<file path="src/rtl/imem_arbiter_if.sv">
// Instruction-memory arbiter bus: fetch port, loader write port and the memory port.
// The arbiter takes the slave modport; fetch, loader and memory models use master.
interface imem_arbiter_if #(
    parameter int ADDR_WIDTH = 14,
    parameter int DATA_WIDTH = 32
);
    logic                  f_req;
    logic [ADDR_WIDTH-1:0] f_addr;
    logic                  f_gnt;
    logic                  f_rvalid;
    logic [DATA_WIDTH-1:0] f_rdata;

    logic                  l_wvalid;
    logic [ADDR_WIDTH-1:0] l_waddr;
    logic [DATA_WIDTH-1:0] l_wdata;
    logic                  l_wready;

    logic                  mem_en;
    logic                  mem_we;
    logic [ADDR_WIDTH-1:0] mem_addr;
    logic [DATA_WIDTH-1:0] mem_wdata;
    logic [DATA_WIDTH-1:0] mem_rdata;

    modport slave (
        input  f_req, f_addr, l_wvalid, l_waddr, l_wdata, mem_rdata,
        output f_gnt, f_rvalid, f_rdata, l_wready,
               mem_en, mem_we, mem_addr, mem_wdata
    );

    modport master (
        output f_req, f_addr, l_wvalid, l_waddr, l_wdata, mem_rdata,
        input  f_gnt, f_rvalid, f_rdata, l_wready,
               mem_en, mem_we, mem_addr, mem_wdata
    );
endinterface

</file>
<file path="src/rtl/imem_arbiter.sv">
// Single-port instruction memory arbiter: loader owns memory in boot, fetch has priority in run.
// Optional performance counters are built when IMEM_ARB_PERF_EN is defined.
module imem_arbiter #(
    parameter int ADDR_WIDTH   = 14,
    parameter int DATA_WIDTH   = 32,
    parameter int STARVE_LIMIT = 4
) (
    input  logic          clock_i,
    input  logic          reset_ni,
    input  logic          boot_mode_i,
    imem_arbiter_if.slave bus,
    output logic          core_stall_o,
    output logic          load_done_o,
    output logic [31:0]   perf_stall_cnt_o,
    output logic [31:0]   perf_load_cnt_o
);
    typedef enum logic [1:0] {BOOT, RUN, DRAIN} state_t;

    localparam logic [3:0] LIMIT = 4'(STARVE_LIMIT);

    state_t     state_q;
    logic [3:0] starve_q, starve_d;
    logic       f_rvalid_q;
    logic       load_done_q;

    logic       loader_win;
    logic       f_gnt;
    logic       l_wready;
    logic       mem_en;
    logic       mem_we;

    // Grants are combinational and forced low while reset is asserted.
    always_comb begin
        f_gnt      = 1'b0;
        l_wready   = 1'b0;
        mem_en     = 1'b0;
        mem_we     = 1'b0;
        loader_win = bus.l_wvalid & (~bus.f_req | (starve_q == LIMIT));
        if (reset_ni) begin
            unique case (state_q)
                BOOT: begin
                    l_wready = bus.l_wvalid;
                    mem_en   = bus.l_wvalid;
                    mem_we   = bus.l_wvalid;
                end
                RUN: begin
                    if (loader_win) begin
                        l_wready = 1'b1;
                        mem_en   = 1'b1;
                        mem_we   = 1'b1;
                    end else if (bus.f_req) begin
                        f_gnt  = 1'b1;
                        mem_en = 1'b1;
                    end
                end
                default: ;
            endcase
        end
    end

    always_comb begin
        if (l_wready || !bus.l_wvalid) begin
            starve_d = 4'd0;
        end else if (f_gnt && starve_q != LIMIT) begin
            starve_d = starve_q + 4'd1;
        end else begin
            starve_d = starve_q;
        end
    end

    always_ff @(posedge clock_i or negedge reset_ni) begin
        if (!reset_ni) begin
            state_q     <= BOOT;
            starve_q    <= 4'd0;
            f_rvalid_q  <= 1'b0;
            load_done_q <= 1'b0;
        end else begin
            starve_q    <= starve_d;
            f_rvalid_q  <= f_gnt;
            load_done_q <= 1'b0;
            unique case (state_q)
                BOOT: begin
                    // A pending loader write holds off the switch to run.
                    if (!boot_mode_i && !bus.l_wvalid) begin
                        state_q     <= RUN;
                        load_done_q <= 1'b1;
                    end
                end
                RUN:     if (boot_mode_i) state_q <= DRAIN;
                DRAIN:   state_q <= BOOT;
                default: state_q <= BOOT;
            endcase
        end
    end

    assign bus.f_gnt     = f_gnt;
    assign bus.l_wready  = l_wready;
    assign bus.f_rvalid  = f_rvalid_q;
    assign bus.f_rdata   = bus.mem_rdata;
    assign bus.mem_en    = mem_en;
    assign bus.mem_we    = mem_we;
    assign bus.mem_addr  = mem_we ? bus.l_waddr : bus.f_addr;
    assign bus.mem_wdata = bus.l_wdata;

    assign core_stall_o = ~reset_ni | (state_q != RUN) | (bus.f_req & ~f_gnt);
    assign load_done_o  = load_done_q;

`ifdef IMEM_ARB_PERF_EN
    logic [31:0] perf_stall_q;
    logic [31:0] perf_load_q;

    always_ff @(posedge clock_i or negedge reset_ni) begin
        if (!reset_ni) begin
            perf_stall_q <= 32'd0;
            perf_load_q  <= 32'd0;
        end else begin
            if (state_q == RUN && bus.f_req && !f_gnt) perf_stall_q <= perf_stall_q + 32'd1;
            if (l_wready)                              perf_load_q  <= perf_load_q + 32'd1;
        end
    end

    assign perf_stall_cnt_o = perf_stall_q;
    assign perf_load_cnt_o  = perf_load_q;
`else
    assign perf_stall_cnt_o = 32'd0;
    assign perf_load_cnt_o  = 32'd0;
`endif
endmodule
</file>
<file path="src/flat_wrapper.sv">
// flat-port wrapper written by rule: the top's interface ports become plain ports
module imem_arbiter_flat 
#(
    parameter int ADDR_WIDTH   = 14,
    parameter int DATA_WIDTH   = 32,
    parameter int STARVE_LIMIT = 4
)
  (clock_i, reset_ni, boot_mode_i, core_stall_o, load_done_o, perf_stall_cnt_o, perf_load_cnt_o, bus_f_req, bus_f_addr, bus_l_wvalid, bus_l_waddr, bus_l_wdata, bus_mem_rdata, bus_f_gnt, bus_f_rvalid, bus_f_rdata, bus_l_wready, bus_mem_en, bus_mem_we, bus_mem_addr, bus_mem_wdata);
  imem_arbiter_if #(.ADDR_WIDTH(ADDR_WIDTH), .DATA_WIDTH(DATA_WIDTH)) bus_i ();
  input  logic clock_i;
  input  logic reset_ni;
  input  logic boot_mode_i;
  output logic core_stall_o;
  output logic load_done_o;
  output logic [31:0] perf_stall_cnt_o;
  output logic [31:0] perf_load_cnt_o;
  input wire logic [$bits(bus_i.f_req)-1:0] bus_f_req;
  input wire logic [$bits(bus_i.f_addr)-1:0] bus_f_addr;
  input wire logic [$bits(bus_i.l_wvalid)-1:0] bus_l_wvalid;
  input wire logic [$bits(bus_i.l_waddr)-1:0] bus_l_waddr;
  input wire logic [$bits(bus_i.l_wdata)-1:0] bus_l_wdata;
  input wire logic [$bits(bus_i.mem_rdata)-1:0] bus_mem_rdata;
  output wire logic [$bits(bus_i.f_gnt)-1:0] bus_f_gnt;
  output wire logic [$bits(bus_i.f_rvalid)-1:0] bus_f_rvalid;
  output wire logic [$bits(bus_i.f_rdata)-1:0] bus_f_rdata;
  output wire logic [$bits(bus_i.l_wready)-1:0] bus_l_wready;
  output wire logic [$bits(bus_i.mem_en)-1:0] bus_mem_en;
  output wire logic [$bits(bus_i.mem_we)-1:0] bus_mem_we;
  output wire logic [$bits(bus_i.mem_addr)-1:0] bus_mem_addr;
  output wire logic [$bits(bus_i.mem_wdata)-1:0] bus_mem_wdata;
  assign bus_i.f_req = bus_f_req;
  assign bus_i.f_addr = bus_f_addr;
  assign bus_i.l_wvalid = bus_l_wvalid;
  assign bus_i.l_waddr = bus_l_waddr;
  assign bus_i.l_wdata = bus_l_wdata;
  assign bus_i.mem_rdata = bus_mem_rdata;
  assign bus_f_gnt = bus_i.f_gnt;
  assign bus_f_rvalid = bus_i.f_rvalid;
  assign bus_f_rdata = bus_i.f_rdata;
  assign bus_l_wready = bus_i.l_wready;
  assign bus_mem_en = bus_i.mem_en;
  assign bus_mem_we = bus_i.mem_we;
  assign bus_mem_addr = bus_i.mem_addr;
  assign bus_mem_wdata = bus_i.mem_wdata;
  imem_arbiter #(.ADDR_WIDTH(ADDR_WIDTH), .DATA_WIDTH(DATA_WIDTH), .STARVE_LIMIT(STARVE_LIMIT)) u_core (.clock_i(clock_i), .reset_ni(reset_ni), .boot_mode_i(boot_mode_i), .bus(bus_i), .core_stall_o(core_stall_o), .load_done_o(load_done_o), .perf_stall_cnt_o(perf_stall_cnt_o), .perf_load_cnt_o(perf_load_cnt_o));
endmodule
</file>
<file path="config.mk">
export PLATFORM = ihp-sg13g2
export DESIGN_NAME = imem_arbiter_flat
export DESIGN_NICKNAME = d
export VERILOG_FILES = /design/src/rtl/imem_arbiter_if.sv /design/src/rtl/imem_arbiter.sv /design/src/flat_wrapper.sv
export SDC_FILE = /design/constraint.sdc
export NUM_CORES = 1
export LEC_CHECK = 0
export ABC_AREA = 1
export BUFFER_PORTS_ARGS = -buffer_cell sg13g2_buf_2
export CAP_MARGIN = 10
export CORE_ASPECT_RATIO = 1.4
export CORE_MARGIN = 22
export CORE_UTILIZATION = 27
export CTS_BUF_LIST = sg13g2_buf_16
export DETAILED_ROUTE_END_ITERATION = 8
export PLACE_DENSITY = 0.89
export SYNTH_ARGS = -nofsm -noshare
export SYNTH_HDL_FRONTEND = slang
export SYNTH_SLANG_ARGS = --single-unit
</file>
<file path="constraint.sdc">
create_clock -name clock_i -period 1 [get_ports clock_i]
set_input_delay 0.2 -clock clock_i [delete_from_list [all_inputs] [get_ports clock_i]]
set_output_delay 0.2 -clock clock_i [all_outputs]
set_load 0.02 [all_outputs]
</file>
==> results of run 1 <==
repair_timing:
action                     CTS  global route
setup buffers                4            11
pin swaps                   15            14
gates resized for setup     23            23
cloned                       0             0
setup endpoints to repair   18            23
hold buffers                 0             0
synthesized netlist by cell type:
cell type	number
sg13g2_a21oi_1	3
sg13g2_buf_1	129
sg13g2_buf_2	3
sg13g2_buf_4	1
sg13g2_buf_8	1
sg13g2_dfrbpq_1	8
sg13g2_inv_1	4
sg13g2_inv_4	1
sg13g2_nand2_1	19
sg13g2_nand2_2	20
sg13g2_nand2b_1	1
sg13g2_nand3_1	18
sg13g2_nor2_1	6
sg13g2_nor2_2	2
sg13g2_nor2b_1	1
sg13g2_nor3_1	1
sg13g2_o21ai_1	1
sg13g2_or2_1	1
sg13g2_tielo	1
sg13g2_xnor2_1	1
sg13g2_xor2_1	2
state kept, by name, indices dropped and copies added, names as in the netlist:
name	count
u_core.load_done_o	1
u_core.starve_q	4
u_core.bus.f_rvalid	1
u_core.state_q	2
metrics by stage:
stage	utilization	total power (uW)	std cells	setup slack (ps)	cell area [sq um]
detailed placement	0.297	845	228	-138	2270
global route	0.377	1610	245	-291	2880
finish	0.377	1550	245	-217	2880
global placement	0.297	836	228	-95.0	2270
CTS	0.343	1460	234	-168	2620
floorplan	-	885	287	5.06	2590
metal layers:
layer / track usage / vias to the layer above / part of all wire
Metal1: - / 544 / -
Metal2: 0.0984 / 494 / 0.44
Metal3: 0.0802 / 84 / 0.48
Metal4: 0.0177 / 0 / 0.080
Metal5: 0 / - / 0
area by class of cell:
class                   instances  area share
flip-flops and latches          8       0.138
inverters                       5      0.0120
repair buffers                 89       0.377
multi-input cells              76       0.265
clock buffers                   3      0.0472
tie cells                      64       0.161
logic make-up (layout without fill, tap and decap cells):
kind of cell | count (synthesis) | count (layout) | share of synthesized area
flip-flops | 8 | 8 | 0.184
AO/OA/AOI/OAI | 4 | 4 | 0.0170
XOR/XNOR | 3 | 3 | 0.0204
AND/OR/NAND/NOR | 69 | 69 | 0.291
buffers and inverters | 139 | 97 | 0.485
other | 1 | 64 | 0.00340
power breakdown:
group	internal (uW)	switching (uW)	total, uW
clock	435	110	546
combinational	238	301	538
sequential	459	7.74	467
worst max path at each step:
stage / slack (ps) / cells past startpoint / endpoint
6_report: -220 / 8 / bus_mem_addr[3]
5_1_grt: -290 / 8 / bus_mem_addr[7]
4_1_cts: -170 / 8 / bus_mem_addr[3]
3_5_place_dp: -140 / 8 / bus_mem_addr[3]
3_3_place_gp: -90 / 8 / bus_mem_addr[11]
2_1_floorplan: 5 / 8 / bus_mem_we
critical path, stage by stage, from the launching register on:
cell and delay, ps:
sg13g2_dfrbpq_2 190, sg13g2_inv_4 30, sg13g2_nand2_2 50, sg13g2_nor2_2 70, sg13g2_nand3_1 160, sg13g2_buf_2 160, sg13g2_nand3_1 80, sg13g2_nand2_2 70
sg13g2_buf_8 90
==> results.rst, run 1 <==
.. list-table::
   :header-rows: 1

   * - Metric
     - Value
   * - Run status
     - finished, violations left
   * - Failing checks
     - negative setup slack
   * - I/O Pins
     - ~250
   * - Later-pin clock latency in the skew report
     - 120 ps
   * - Hold Slack
     - 212 ps
   * - Final hold vios
     - 0
   * - Hold Path Origin
     - boot_mode_i
   * - Wire length per cell
     - about 29 um
   * - Critical Path Source Type
     - flop
   * - CTS sink cnt
     - 8
   * - DRT Pass-1 Iters
     - 4
   * - Share of layout cells above drive strength 1
     - 0.445
   * - Metal2 wire length
     - 3.13 mm
   * - Cell at the root of the clock tree
     - sg13g2_buf_16
   * - Cells after synthesis
     - ~220
   * - Netlist cell types
     - 21
   * - Initial Utilization
     - 0.279
   * - Count of antenna diodes in the layout
     - 0
   * - Highest-count cells in the layout ignoring fill and taps
     - sg13g2_tielo, sg13g2_buf_2, sg13g2_nand2_2
   * - Number of nets in the layout
     - 344
   * - Iter 0 DRT Violations
     - 51
   * - Total area of multi-input combinational cells
     - 764 sq um
   * - Worst Hold End
     - u_core.state_q[0]$_DFFE_PN0P_
   * - Cell types with the largest area share after synthesis
     - sg13g2_buf_1, sg13g2_dfrbpq_1, sg13g2_nand2_2
   * - Post-CTS clock slew at the launch and capture registers of the worst setup and hold paths
     - 20 ps
   * - Vias/cell
     - 4.58
   * - Number of buffers added on ports
     - 53
   * - Well-tap cell count
     - 0
   * - Number of placement rows
     - 27
   * - Total of flip-flops plus latches after synthesis
     - 8
   * - Number of antenna violations at the first check in global routing
     - 0
   * - Endpoint arrival time on the critical path
     - 1020 ps
   * - Die boundary width
     - 119 um
   * - Detail Route Antenna Nets
     - 0
   * - Max IR drop VDD
     - about 1.0 mV
   * - DP Wirelength
     - between 5 and 6 mm
   * - Critical R2R Capture
     - u_core.bus.f_rvalid$_DFF_PN0_
   * - Worst slew slack as a fraction of its limit
     - 0.929
   * - Worst reg-to-reg setup slack
     - -40 ps
   * - Fin crit period
     - 1220 ps
   * - Wire length of the first global-routing pass
     - 8.82 mm
   * - Routed via count
     - 1122
   * - Clock tree from TritonCTS
     - done
   * - Sequential area share after synthesis
     - 0.184
   * - Total negative slack for setup checks
     - -3170 ps
   * - WL Metal4
     - 569 um
   * - Max Cap Violations
     - 0
   * - Floorplan core area
     - 0.00764 sq mm
   * - Synthesized area per cell
     - roughly 9.5 sq um
   * - Commonest non-fill, non-tap cell in the layout
     - sg13g2_tielo
   * - Clock H-tree levels
     - 1
   * - Critical Path Fanout Max
     - 8
   * - Total Wirelength
     - 7.12 mm
   * - Area share of the largest cell type after synthesis
     - 0.439
   * - Sum of Metal3 wire segment lengths after detailed routing
     - 3.42 mm
   * - Transition time of the tightest slew-check pin
     - about 180 ps
   * - Setup repair after global routing missed its margin
     - true
   * - Yosys warning count
     - 1
   * - Total congestion overflow after global routing
     - 0
   * - Pins over their fanout limit
     - 0
   * - Via count of the first global-routing pass
     - 1139
   * - Max Clk Rate
     - 0.822 GHz
   * - Maximum clock path buffer count
     - 2
   * - Final worst path period share
     - 1.22
   * - Number of pins with negative max-slew slack in the final report
     - 0
   * - Depth of the worst register-to-register path
     - 11
   * - Worst endpoint required time
     - ~800 ps
   * - Type of the setup path with the least slack
     - flop to primary output
   * - Worst Slack Setup Final
     - -217 ps
   * - Dominant cell type by area after synthesis
     - sg13g2_buf_1
   * - Die Footprint
     - roughly 0.018 sq mm
   * - Routability cong.
     - 0.603
   * - Class of the tightest hold or removal check
     - input port to flop
   * - Total routing resource utilization after global routing
     - 0.0480
   * - Number of fillers in the final layout
     - 465
   * - Worst hold path depth
     - 2
   * - Number of endpoints failing setup at the final stage
     - 20
   * - Footprint of the flip-flops and latches
     - 397 sq um
   * - Static leakage power
     - 0.328 uW
   * - Clock Skew
     - 0.188 ps
   * - Number of buffers inserted during clock tree synthesis
     - 3
   * - Netlist Area Pre-Place
     - about 0.0021 sq mm
   * - Worst setup path startpoint
     - u_core.state_q[1]$_DFFE_PN0P_
   * - Detailed-route DRC error count
     - 0
   * - Layout area overhead
     - 35.0%
   * - Critical Path Sink Type
     - primary output
   * - Power Dens Cells
     - 539 mW/mm^2
   * - Pin count of the biggest net entering global routing
     - 9
   * - Source of the worst register-to-register timing path
     - u_core.state_q[1]$_DFFE_PN0P_
   * - Floorplan die height
     - 149 um
No activity file was read; power rests on OpenSTA's default activity.
==> run 2, diff against run 1 <==
--- a/config.mk
+++ b/config.mk
@@ -13,7 +13,7 @@
 export CORE_UTILIZATION = 27
 export CTS_BUF_LIST = sg13g2_buf_16
 export DETAILED_ROUTE_END_ITERATION = 8
-export PLACE_DENSITY = 0.89
+export PLACE_DENSITY = 0.79
 export SYNTH_ARGS = -nofsm -noshare
 export SYNTH_HDL_FRONTEND = slang
 export SYNTH_SLANG_ARGS = --single-unit
==> run 2 against run 1 <==
Net effect: the run still ends with negative setup slack unresolved; sequential cell count is the same; die area unchanged; count of clock-buffer cells in the layout unchanged; sequential power about the same; register-to-register slack better by 100 ps; cell count decreased by 2.0%; worst setup slack barely moved; clock skew hardly changed; global-route usage increased by 0.13 points; first-iteration DRC count is 51% lower; non-clock buffer count shrank 5.
==> results.rst, run 2 (same netlist as run 1, synthesis figures left out) <==
.. list-table::
   :header-rows: 1

   * - Metric
     - Value
   * - Post-layout utilization of the core
     - 0.361
   * - Type of the setup path with the least slack
     - flop to primary output
   * - Critical R2R Capture
     - u_core.starve_q[3]$_DFFE_PN0P_
   * - Clock H-tree levels
     - 1
   * - Fin crit period
     - 1220 ps
   * - Sum of Metal3 wire segment lengths after detailed routing
     - 3.43 mm
   * - Worst hold path depth
     - 2
   * - Worst slew slack as a fraction of its limit
     - 0.930
   * - Well-tap cell count
     - 0
   * - Max stage delay on crit path
     - approximately 180 ps
   * - Final hold vios
     - 0
   * - Worst Hold End
     - u_core.state_q[0]$_DFFE_PN0P_
   * - Number of endpoints failing setup at the final stage
     - 17
   * - Routed via count
     - 1052
   * - Worst reg-to-reg setup slack
     - 60 ps
   * - Area after detailed placement
     - 0.00232 sq mm
   * - Endpoint arrival time on the critical path
     - 1020 ps
   * - Total congestion overflow after global routing
     - 0
   * - Number of buffers inserted during clock tree synthesis
     - 3
   * - Vias/cell
     - 4.38
   * - Total routing resource utilization after global routing
     - 0.0493
   * - Power Dens Cells
     - 548 mW/mm^2
   * - Total Wirelength
     - 6.86 mm
   * - Wire length of the first global-routing pass
     - 9.02 mm
   * - Pin count of the biggest net entering global routing
     - 9
   * - Initial Utilization
     - 0.279
   * - DRT Pass-1 Iters
     - 4
   * - Transition time of the tightest slew-check pin
     - ~180 ps
   * - Number of antenna violations at the first check in global routing
     - 0
   * - Final worst path period share
     - 1.22
   * - Critical Path Sink Type
     - primary output
   * - Most flops, register
     - u_core.starve_q
   * - Iter 0 DRT Violations
     - 25
   * - Flip-flop count of the largest register, all copies and words added
     - 4
   * - Static leakage power
     - around 0.33 uW
   * - Via count of the first global-routing pass
     - 1168
   * - Floorplan core area
     - 0.00764 sq mm
   * - Max Clk Rate
     - ~0.82 GHz
   * - Critical Path Source Type
     - flop
   * - Hold Path Origin
     - boot_mode_i
   * - Number of fillers in the final layout
     - 500
   * - Failing checks
     - negative setup slack
   * - Commonest non-fill, non-tap cell in the layout
     - sg13g2_tielo
   * - Run status
     - finished, violations left
   * - Final Instance Count excl. Fillers
     - between 200 and 250
   * - Highest-count cells in the layout ignoring fill and taps
     - sg13g2_tielo, sg13g2_buf_2, sg13g2_nand2_2
   * - Critical Path Fanout Max
     - 5
   * - Maximum clock path buffer count
     - 2
   * - CTS sink cnt
     - 8
   * - Number of nets in the layout
     - 339
   * - Number of placement rows
     - 27
   * - Worst Path Buf+Inv
     - 4
   * - Pins over their fanout limit
     - 0
   * - Number of pins with negative max-slew slack in the final report
     - 0
   * - Largest registers
     - u_core.starve_q x4, u_core.state_q x2
   * - Detailed-route DRC error count
     - 0
   * - Metal2 wire length
     - ~3 mm
   * - Count of antenna diodes in the layout
     - 0
   * - Worst slack, placed
     - -122 ps
   * - Die Footprint
     - between 0.015 and 0.02 sq mm
   * - Placed Cells incl. Taps
     - 235
   * - Source of the worst register-to-register timing path
     - u_core.starve_q[2]$_DFFE_PN0P_
   * - Wire length per cell
     - between 20 and 30 um
   * - Worst Slack Setup Final
     - -217 ps
   * - Later-pin clock latency in the skew report
     - around 120 ps
   * - Post-CTS Hold Buffers
     - 0
   * - Floorplan die height
     - 149 um
   * - Post-CTS clock slew at the launch and capture registers of the worst setup and hold paths
     - 20 ps
   * - Class of the tightest hold or removal check
     - input port to flop
   * - Max IR drop VDD
     - about 6.9 mV
   * - Worst endpoint required time
     - around 800 ps
   * - Clock Skew
     - 0.417 ps
   * - Setup repair after global routing missed its margin
     - true
   * - Final design area excluding fillers
     - ~0.0028 sq mm
   * - Detail Route Antenna Nets
     - 0
   * - Family of cells with the greatest summed delay on the critical path
     - simple AND/OR/NAND/NOR gates
   * - Number of buffers added on ports
     - 53
   * - Total negative slack for setup checks
     - -2990 ps
   * - WL Metal4
     - between 400 and 500 um
   * - Share of layout cells above drive strength 1
     - 0.442
   * - Slowest library cell on the worst path
     - sg13g2_dfrbpq_1
   * - Routability cong.
     - between 0.6 and 0.7
   * - Cell at the root of the clock tree
     - sg13g2_buf_16
   * - I/O Pins
     - 246
   * - Top layer used by detailed routing
     - Metal4
   * - Critical path's most frequent cell
     - sg13g2_buf_2
   * - Depth of the worst register-to-register path
     - 9
   * - Max Cap Violations
     - 0
   * - Cell Chain, Critical Path
     - inv_2 -> nor2_2 -> nand2_2 -> nand2_2 -> nand3_1 -> buf_2 -> buf_2 -> nand3_1 -> nand2_1 -> buf_2
   * - Layout area overhead
     - 29.3%
   * - Clock tree from TritonCTS
     - done
   * - Die boundary width
     - 119 um
   * - DP Wirelength
     - 5.63 mm
-- run 2: cell count changes in the layout (fill, tap and decap cells not counted) --
cell and change:
sg13g2_buf_1 -8, sg13g2_buf_16 -1, sg13g2_buf_2 +6, sg13g2_buf_4 +1, sg13g2_buf_8 -3, sg13g2_dfrbpq_1 +2
sg13g2_dfrbpq_2 -2, sg13g2_nand2_1 +4, sg13g2_nand2_2 -4
-- run 2: worst max-delay path by stage --
stage                                   start                to  slack (ps)  depth (start not counted)
3_5_place_dp                         reset_ni  bus_mem_addr[13]        -120                          8
2_1_floorplan   u_core.state_q[1]$_DFFE_PN0P_        bus_mem_we           5                          8
4_1_cts        u_core.starve_q[2]$_DFFE_PN0P_   bus_mem_addr[0]        -180                         10
6_report       u_core.starve_q[2]$_DFFE_PN0P_  bus_mem_addr[11]        -220                         10
3_3_place_gp                         reset_ni   bus_mem_addr[4]        -110                          9
5_1_grt         u_core.state_q[1]$_DFFE_PN0P_  bus_mem_addr[11]        -290                          8
-- run 2: metrics by stage --
stage	hold WS, ps	power [uW]
global placement	331	842
detailed placement	335	847
CTS	207	1470
floorplan	253	885
finish	209	1510
global route	209	1570
-- run 2: timing repair --
action,4_1_cts,5_1_grt
gates resized for setup,25,14
setup buffers,4,2
setup endpoints to repair,18,23
pin swaps,5,8
-- run 2: layout make-up --
type,instances,area [sq um],share of cell area
tie,64,464,0.168
timing repair buffer,84,980,0.355
multi-input combinational,76,749,0.272
sequential,8,394,0.143
clock buffer,3,136,0.0493
inverter,5,34.5,0.0125
-- run 2: layer usage --
metal / GRT usage / vias to the layer above
Metal5: 0 / -
Metal4: 0.0136 / 0
Metal3: 0.0863 / 50
Metal2: 0.101 / 467
Metal1: - / 535
-- run 2: power breakdown --
| part | switching (uW) | total [uW] | internal, uW |
|---|---|---|---|
| logic | 290 | 502 | 212 |
| registers | 6.62 | 465 | 458 |
| clock network | 109 | 545 | 435 |
| total | 406 | 1510 | 1110 |
==> run 3, diff against run 2 <==
--- a/config.mk
+++ b/config.mk
@@ -13,7 +13,7 @@
 export CORE_UTILIZATION = 27
 export CTS_BUF_LIST = sg13g2_buf_16
 export DETAILED_ROUTE_END_ITERATION = 8
-export PLACE_DENSITY = 0.79
+export PLACE_DENSITY_LB_ADDON = 0.05
 export SYNTH_ARGS = -nofsm -noshare
 export SYNTH_HDL_FRONTEND = slang
 export SYNTH_SLANG_ARGS = --single-unit
==> run 3 against run 2 <==
Net effect: the flow still finishes with violations (negative setup slack); worst setup slack improved by 48 ps; count of clock-buffer cells in the layout unchanged; utilization rose by 1.7 points; non-clock buffer count up 10; wire length fell by 7.1%; first-iteration DRC count up 4.0%; register-to-register slack lost 30 ps; sequential cell count is the same; die area unchanged; combinational power up 3%; via count fell by 3.7%; sequential share of layout area down 0.57 points; critical endpoint is now bus_mem_addr[13]; largest cell class unchanged; highest routed layer unchanged.
==> results.rst, run 3 (same netlist as run 1, synthesis figures left out) <==
.. list-table::
   :header-rows: 1

   * - Metric
     - Value
   * - Run status
     - finished, violations left
   * - Failing checks
     - negative setup slack
   * - Share of layout cells above drive strength 1
     - 0.448
   * - Most flops, register
     - u_core.starve_q
   * - Max stage delay on crit path
     - 190 ps
   * - DP Wirelength
     - ~5.6 mm
   * - Critical Path Sink Type
     - primary output
   * - Routed via count
     - 1013
   * - Total routing resource utilization after global routing
     - 0.0467
   * - Maximum clock path buffer count
     - 2
   * - Via count of the first global-routing pass
     - 1119
   * - Die boundary width
     - 119 um
   * - Floorplan die height
     - 149 um
   * - Endpoint arrival time on the critical path
     - 970 ps
   * - Depth of the worst register-to-register path
     - 10
   * - Iter 0 DRT Violations
     - 26
   * - Setup repair after global routing missed its margin
     - true
   * - Total negative slack for setup checks
     - -2680 ps
   * - Static leakage power
     - approximately 0.32 uW
   * - Family of cells with the greatest summed delay on the critical path
     - simple AND/OR/NAND/NOR gates
   * - Transition time of the tightest slew-check pin
     - 180 ps
   * - Max IR drop VDD
     - between 4 and 5 mV
   * - Critical Path Source Type
     - flop
   * - Highest-count cells in the layout ignoring fill and taps
     - sg13g2_tielo, sg13g2_buf_2, sg13g2_nand2_2
   * - Die Footprint
     - 0.0178 sq mm
   * - Worst hold path depth
     - 2
   * - Number of fillers in the final layout
     - 521
   * - Wire length of the first global-routing pass
     - 8.57 mm
   * - Post-CTS clock slew at the launch and capture registers of the worst setup and hold paths
     - 20 ps
   * - Initial Utilization
     - 0.279
   * - Number of antenna violations at the first check in global routing
     - 0
   * - Count of antenna diodes in the layout
     - 0
   * - Worst endpoint required time
     - 800 ps
   * - Number of buffers added on ports
     - 53
   * - Class of the tightest hold or removal check
     - input port to flop
   * - Slowest library cell on the worst path
     - sg13g2_dfrbpq_2
   * - Final design area excluding fillers
     - 0.00288 sq mm
   * - Final worst path period share
     - 1.17
   * - Flip-flop count of the largest register, all copies and words added
     - 4
   * - DRT Pass-1 Iters
     - 4
   * - Source of the worst register-to-register timing path
     - u_core.state_q[1]$_DFFE_PN0P_
   * - Critical Path Fanout Max
     - 8
   * - Cell Chain, Critical Path
     - inv_4 -> nand2_2 -> nor2_2 -> nand3_1 -> buf_4 -> nand2_2 -> buf_8 -> nand2_2 -> nand2_1 -> buf_2
   * - Worst reg-to-reg setup slack
     - 30 ps
   * - Floorplan core area
     - 0.00764 sq mm
   * - Max Cap Violations
     - 0
   * - Wire length per cell
     - 25.5 um
   * - Worst Slack Setup Final
     - -169 ps
   * - Number of placement rows
     - 27
   * - Logic depth of the worst path, buffers included
     - 10
   * - Type of the setup path with the least slack
     - flop to primary output
   * - Worst Hold End
     - u_core.state_q[0]$_DFFE_PN0P_
   * - Critical path's most frequent cell
     - sg13g2_nand2_2
   * - Detail Route Antenna Nets
     - 0
   * - Total congestion overflow after global routing
     - 0
   * - Final hold vios
     - 0
   * - Clock tree from TritonCTS
     - done
   * - Worst slew slack as a fraction of its limit
     - 0.928
   * - Power Dens Cells
     - between 500 and 600 mW/mm^2
   * - Detailed-route DRC error count
     - 0
   * - Worst setup path startpoint
     - u_core.state_q[1]$_DFFE_PN0P_
   * - Total Wirelength
     - roughly 6.4 mm
   * - Commonest non-fill, non-tap cell in the layout
     - sg13g2_tielo
   * - Number of pins with negative max-slew slack in the final report
     - 0
   * - Layout area overhead
     - 35.2%
   * - Clock Skew
     - 0.301 ps
   * - Max Clk Rate
     - 0.855 GHz
   * - Area after detailed placement
     - between 0.002 and 0.0025 sq mm
   * - Largest registers
     - u_core.starve_q x4, u_core.state_q x2
   * - I/O Pins
     - 246
   * - Clock H-tree levels
     - 1
   * - Pin count of the biggest net entering global routing
     - 9
   * - Well-tap cell count
     - 0
   * - Fin crit period
     - 1170 ps
   * - Pins over their fanout limit
     - 0
   * - Hold Path Origin
     - boot_mode_i
   * - Number of endpoints failing setup at the final stage
     - 18
   * - Vias/cell
     - 4.05
   * - Number of nets in the layout
     - 349
   * - Later-pin clock latency in the skew report
     - between 100 and 150 ps
   * - Cell at the root of the clock tree
     - sg13g2_buf_16
   * - Worst Path Buf+Inv
     - 4
   * - Number of buffers inserted during clock tree synthesis
     - 3
   * - Routability cong.
     - 0.608
   * - Critical R2R Capture
     - u_core.bus.f_rvalid$_DFF_PN0_
   * - CTS sink cnt
     - 8
run 3: report_power, final:
group          internal (uW)  total [uW]  switching, uW
logic                    232         518            285
registers                458         465           6.68
clock network            435         543            107
total                   1130        1530            399
run 3: metrics by stage:
step,setup WS [ps],std cells,util,hold slack [ps],power (uW)
after floorplan,5.06,287,-,253,885
after global placement,-132,233,0.302,334,853
after detailed placement,-173,233,0.302,337,851
after CTS,-177,251,0.366,211,1490
after global routing,-250,250,0.377,220,1590
final,-169,250,0.377,210,1530
run 3: worst max-delay path by stage:
stage | endpoint
finish | bus_mem_addr[13]
global route | bus_mem_addr[13]
CTS | bus_mem_addr[13]
detailed placement | bus_mem_addr[0]
global placement | bus_mem_addr[13]
floorplan | bus_mem_we
run 3: final cells by class:
class	instances	area [sq um]	area share
multi-input combinational	76	755	0.262
clock buffer	3	136	0.0472
tie	64	464	0.161
sequential	8	396	0.137
inverter	5	34.5	0.0119
timing repair buffer	94	1100	0.381
run 3: timing repair:
action / 4_1_cts / 5_1_grt
setup buffers: 17 / 5
gates resized for setup: 24 / 19
hold buffers: 0 / 0
endpoints found under the setup margin: 18 / 24
pin swaps: 1 / 8
run 3: routing by layer:
| layer | routed length, um | vias to the layer above | global-route usage |
|---|---|---|---|
| Metal1 | - | 554 | - |
| Metal2 | 3160 | 451 | 0.107 |
| Metal3 | 3190 | 8 | 0.0822 |
| Metal4 | 23 | 0 | 0.000272 |
| Metal5 | 0 | - | 0 |
